--- src/rtl/keypad_emulator.sv ---
// 4x4 matrix-keypad switch model: plays a key press (bounce-in, hold, bounce-out, gap) onto col.
// Define KEYPAD_BOUNCE_EN to include the bounce phases; otherwise a press is a clean hold then gap.
module keypad_emulator #(
  parameter logic [31:0] HOLD_CYCLES    = 32'd2_000_000,
  parameter logic [31:0] GAP_CYCLES     = 32'd1_000_000,
  parameter logic [31:0] BOUNCE_PERIOD  = 32'd20_000,
  parameter logic [7:0]  BOUNCE_TOGGLES = 8'd4
) (
  input  logic       clk,
  input  logic       reset,
  input  logic       cmd_valid,
  output logic       cmd_ready,
  input  logic [3:0] cmd_key,
  input  logic [3:0] row,
  output logic [3:0] col,
  output logic       busy,
  output logic       done
);

  typedef enum logic [2:0] {
    IDLE       = 3'd0,
    BOUNCE_IN  = 3'd1,
    HOLD       = 3'd2,
    BOUNCE_OUT = 3'd3,
    GAP        = 3'd4
  } state_t;

  // Returns {row, col} position of a hex key on the keypad face.
  function automatic logic [3:0] key_pos(input logic [3:0] key);
    case (key)
      4'h1:    key_pos = {2'd0, 2'd0};
      4'h2:    key_pos = {2'd0, 2'd1};
      4'h3:    key_pos = {2'd0, 2'd2};
      4'hA:    key_pos = {2'd0, 2'd3};
      4'h4:    key_pos = {2'd1, 2'd0};
      4'h5:    key_pos = {2'd1, 2'd1};
      4'h6:    key_pos = {2'd1, 2'd2};
      4'hB:    key_pos = {2'd1, 2'd3};
      4'h7:    key_pos = {2'd2, 2'd0};
      4'h8:    key_pos = {2'd2, 2'd1};
      4'h9:    key_pos = {2'd2, 2'd2};
      4'hC:    key_pos = {2'd2, 2'd3};
      4'hE:    key_pos = {2'd3, 2'd0};
      4'h0:    key_pos = {2'd3, 2'd1};
      4'hF:    key_pos = {2'd3, 2'd2};
      4'hD:    key_pos = {2'd3, 2'd3};
      default: key_pos = {2'd0, 2'd0};
    endcase
  endfunction

  state_t      state_r;
  logic [31:0] cnt_r;
  logic [1:0]  kr_r;
  logic [1:0]  kc_r;
  logic        contact_r;
  logic        ready_r;
  logic        busy_r;
  logic        done_r;

`ifdef KEYPAD_BOUNCE_EN
  logic [7:0]  phase_r;
`else
  logic        unused_cfg_s;
  assign unused_cfg_s = ^{BOUNCE_PERIOD, BOUNCE_TOGGLES};
`endif

  // Press-sequence FSM with its cycle/phase counters and registered status outputs.
  always_ff @(posedge clk or posedge reset) begin
    if (reset) begin
      state_r   <= IDLE;
      cnt_r     <= 32'd0;
      kr_r      <= 2'd0;
      kc_r      <= 2'd0;
      contact_r <= 1'b0;
      ready_r   <= 1'b1;
      busy_r    <= 1'b0;
      done_r    <= 1'b0;
`ifdef KEYPAD_BOUNCE_EN
      phase_r   <= 8'd0;
`endif
    end else begin
      done_r <= 1'b0;
      case (state_r)
        IDLE: begin
          if (cmd_valid && ready_r) begin
            {kr_r, kc_r} <= key_pos(cmd_key);
            cnt_r        <= 32'd0;
            contact_r    <= 1'b1;
            ready_r      <= 1'b0;
            busy_r       <= 1'b1;
`ifdef KEYPAD_BOUNCE_EN
            phase_r      <= 8'd0;
            state_r      <= BOUNCE_IN;
`else
            state_r      <= HOLD;
`endif
          end
        end
`ifdef KEYPAD_BOUNCE_EN
        BOUNCE_IN: begin
          if (cnt_r == BOUNCE_PERIOD - 32'd1) begin
            cnt_r <= 32'd0;
            if (phase_r == BOUNCE_TOGGLES - 8'd1) begin
              phase_r   <= 8'd0;
              contact_r <= 1'b1;
              state_r   <= HOLD;
            end else begin
              // next phase k+1 is closed when (k+1) is even, i.e. when k is odd
              phase_r   <= phase_r + 8'd1;
              contact_r <= phase_r[0];
            end
          end else begin
            cnt_r <= cnt_r + 32'd1;
          end
        end
`endif
        HOLD: begin
          if (cnt_r == HOLD_CYCLES - 32'd1) begin
            cnt_r     <= 32'd0;
            contact_r <= 1'b0;
`ifdef KEYPAD_BOUNCE_EN
            phase_r   <= 8'd0;
            state_r   <= BOUNCE_OUT;
`else
            state_r   <= GAP;
`endif
          end else begin
            cnt_r <= cnt_r + 32'd1;
          end
        end
`ifdef KEYPAD_BOUNCE_EN
        BOUNCE_OUT: begin
          if (cnt_r == BOUNCE_PERIOD - 32'd1) begin
            cnt_r <= 32'd0;
            if (phase_r == BOUNCE_TOGGLES - 8'd1) begin
              phase_r   <= 8'd0;
              contact_r <= 1'b0;
              state_r   <= GAP;
            end else begin
              phase_r   <= phase_r + 8'd1;
              contact_r <= ~phase_r[0];
            end
          end else begin
            cnt_r <= cnt_r + 32'd1;
          end
        end
`endif
        GAP: begin
          if (cnt_r == GAP_CYCLES - 32'd1) begin
            cnt_r     <= 32'd0;
            contact_r <= 1'b0;
            ready_r   <= 1'b1;
            busy_r    <= 1'b0;
            done_r    <= 1'b1;
            state_r   <= IDLE;
          end else begin
            cnt_r <= cnt_r + 32'd1;
          end
        end
        default: begin
          cnt_r     <= 32'd0;
          contact_r <= 1'b0;
          ready_r   <= 1'b1;
          busy_r    <= 1'b0;
          state_r   <= IDLE;
        end
      endcase
    end
  end

  // Switch path: the closed key connects its row line straight through to its column line.
  always_comb begin
    if (contact_r && row[kr_r]) begin
      col = 4'b0001 << kc_r;
    end else begin
      col = 4'b0000;
    end
  end

  assign cmd_ready = ready_r;
  assign busy      = busy_r;
  assign done      = done_r;

endmodule

--- config.mk ---
export PLATFORM = asap7
export DESIGN_NAME = keypad_emulator
export DESIGN_NICKNAME = d
export VERILOG_FILES = /design/src/rtl/keypad_emulator.sv
export SDC_FILE = /design/constraint.sdc
export NUM_CORES = 1
export LEC_CHECK = 0
export ABC_AREA = 1
export ABC_CLOCK_PERIOD_IN_PS = 560
export BUFFER_PORTS_ARGS = -buffer_cell BUFx2_ASAP7_75t_R
export CAP_MARGIN = 20
export CORE_ASPECT_RATIO = 1.75
export CORE_MARGIN = 1
export CORE_UTILIZATION = 35
export CORNER = BC
export CTS_CLUSTER_DIAMETER = 30
export CTS_CLUSTER_SIZE = 25
export DETAILED_ROUTE_END_ITERATION = 6
export PLACE_DENSITY = 0.57
export SETUP_SLACK_MARGIN = 50.0
export SLEW_MARGIN = 0
export SYNTH_ARGS = -nofsm -noshare
export SYNTH_HDL_FRONTEND = slang
export SYNTH_SLANG_ARGS = --single-unit
export TNS_END_PERCENT = 30
--- constraint.sdc ---
# times in ps, capacitances in fF
create_clock -name clk -period 560 [get_ports clk]
set_clock_uncertainty 10 [all_clocks]
set_input_delay 140 -clock clk [delete_from_list [all_inputs] [get_ports clk]]
set_output_delay 140 -clock clk [all_outputs]
set_load 3 [all_outputs]
==> flow_summary.ini <==
[route]
wl_um = 937
drt_iter0_markers = 18
detail-route-antenna-nets = 0
via_per_inst = 5.57
wl_m3_um = 589
post_drt_wl_per_cell_um = 1.68
dr.pass1.iters = 3
drt-m2-wl_um = 294
drc = 0
num_vias = 3106
dr_wl_m4_um = 30

[power_and_ir_drop]
p_per_area_mw_per_mm2 = 2780
leakagePower_nw = 30.3
total_power_uw = 153
peakVddDrop_v = 0.00137

[clock_network]
path_clk_slew_ps = 17
clock_sinks = 41
cts_setup_buffers = 0
clk_latency_ps = 43
h-tree-depth = 2
hold_buffers = 0
cts_buffer_depth = 2
ctsResizeCount = 0
clock-root-buffer = BUFx4
cts_buffers = 5
cts_tree = done

[floorplanning]
die_h_um = 17.7
ioPinCount = 18
die_area_um2 = 193
rows = 57
initial_utilization_pct = 35.7
die-width_um = 10.9
core_um2 = 137

[placed_design]
gp_congestion = 0.556
dp_cells = 550
placed_cell_area_um2 = 54.4
io_buffers = 17
dp_hpwl_um = 758
dp_slack_ps = 175

[global_route]
track_usage_pct = 6.21
grt_pass1_wl_um = 1490
grt_pass1_vias = 3039
grt_max_degree = 42
overflow = 0

[synthesis]
synthFlopType = DFFASRHQNx1
synth_top_area_cell = DFFASRHQNx1
synth.distinct_cells = 30
yosysTopAreaCellShare_pct = 31.7
ys_seq_elements = 41
synth_area_leaders = DFFASRHQNx1 (32%), NOR2x1 (13%), NAND2x1 (12%)
yosys_warnings = 1
syn_area_per_cell_um2 = 0.126
synthArstFlopShare_pct = 100
yosysMostFrequentCell = NOR2x1
syn_inst = 389
yosys-top-cells-count = NOR2x1 (75), NAND2x1 (68), INVx1 (48)
ys_seq_area_share_pct = 31.7
synth_area_um2 = 49.0

[setup_path]
crit_chain = BUFx2 -> OA21x2 -> OA21x2 -> OA21x2 -> AND3x1 -> BUFx2
critPathBufInv = 2
worstReg2RegStart = cmd_ready$_DFFE_PP1P_
end_kind = primary output
critPathMostFrequentCell = OA21x2
worstPathArrival_ps = 235
critPathRequiredTime_ps = 410
r2r_cells = 6
crit_family = compound AO/OA/AOI/OAI gates
path_class = in2out
start_kind = primary input
r2r_slack_ps = 276
critPathMaxStageDelay_ps = 19
r2r_end = cnt_r[13]$_DFFE_PP0P_
slowest_stage = OA21x2
crit_fanout = 4

[layout]
n_antenna_cell = 0
area_delta_synth_final_pct = 12.5
post_route_cells_drive_above_1_share_pct = 21.6
design_area_um2 = 55.1
utilization_pct = 40.2
instances_no_fill = 558
fill_cells = 748
fin_nets = 454

[min_path]
hp-class = reg2reg
hold_start = busy$_DFFE_PP0P_
holdPathStages = 1
hold_end = busy$_DFFE_PP0P_

[sta]
slew_violations = 0
setup_viol = 0
setup-tns-final_ps = 0
grt_setup_unrepaired = false
hold_viol_final = 0
fmax_ghz = 2.60
tightest_slew_ps = 129
fin_crit_ps = 385
maxSlewHeadroom_pct = 59.6
post-route-period-util_pct = 68.7
hold_ws_ps = 29.1
fin_ws_ps = 175

[run]
drv_cap = 0

[outcome]
status = finished, final reports clean
[cells in the final DEF (no fill, tap or decap), drive strengths merged, types with 4 or more instances in the layout]
cell type  count
DFFASRHQN     41
NOR3           7
AND2          12
XOR2          13
NAND3         13
NAND2         71
BUF           26
OR2            5
AND3          12
NOR2          91
TIEHI         41
AO21          10
OAI21         22
XNOR2          5
INV           52
OA21          10
AND4           4
[flip-flops by register name, indices dropped and copies added (netlist names)]
register   cells
done           1
state_r        2
kr_r           2
cnt_r         32
kc_r           2
busy           1
cmd_ready      1
[worst register-to-register path, stage delays in order, from the launching register on]
cell	delay, ps
DFFASRHQNx1	44
INVx2	12
NAND2x1	13
NAND2x1	57
INVx2	48
NOR3x2	60
NOR2x1	35
[how the worst max path moves through the flow]
| stage | from | end | slack (ps) | depth (start not counted) |
|---|---|---|---|---|
| after global routing | row[3] | col[3] | 173 | 6 |
| after floorplan | row[3] | col[0] | 199 | 4 |
| after global placement | row[3] | col[0] | 176 | 6 |
| final | row[3] | col[1] | 175 | 6 |
| after CTS | row[3] | col[2] | 175 | 6 |
| after detailed placement | row[3] | col[2] | 175 | 6 |
[where the power goes]
part / switching (mW) / internal, mW
registers: 0 / 0.0780
clock network: 0.0359 / 0.0283
logic: 0.00795 / 0.00329
[cell type report]
| type | instances | area [um^2] | share of cell area, % |
|---|---|---|---|
| Clock buffer | 8 | 0.729 | 1.32 |
| Inverter | 52 | 2.36 | 4.28 |
| Multi-Input combinational cell | 284 | 30.0 | 54.5 |
| Sequential cell | 41 | 15.5 | 28.2 |
| Tap cell | 114 | 3.32 | 6.03 |
| Tie cell | 41 | 1.79 | 3.25 |
| Timing Repair Buffer | 18 | 1.33 | 2.41 |
[cell families (layout without fill, tap and decap cells)]
kind of cell	count (synthesis)	count (layout)	share of synthesized area, %
other cells	1	41	0.0892
flops	41	41	31.7
simple gates	215	215	44.0
buf+inv	63	78	6.90
xor+xnor	18	18	5.89
compound gates	51	51	11.4
[metal layers]
layer | GRT usage [%] | up-vias | share of wire [%]
M2 | 10.5 | 1756 | 31
M3 | 16.2 | 68 | 63
M4 | 0.987 | 14 | 3.2
M6 | 0 | 0 | 0
M1 | - | 1268 | -
M7 | 0 | - | 0
M5 | 1.78 | 0 | 2.5
(Power assumes the default switching activity.)
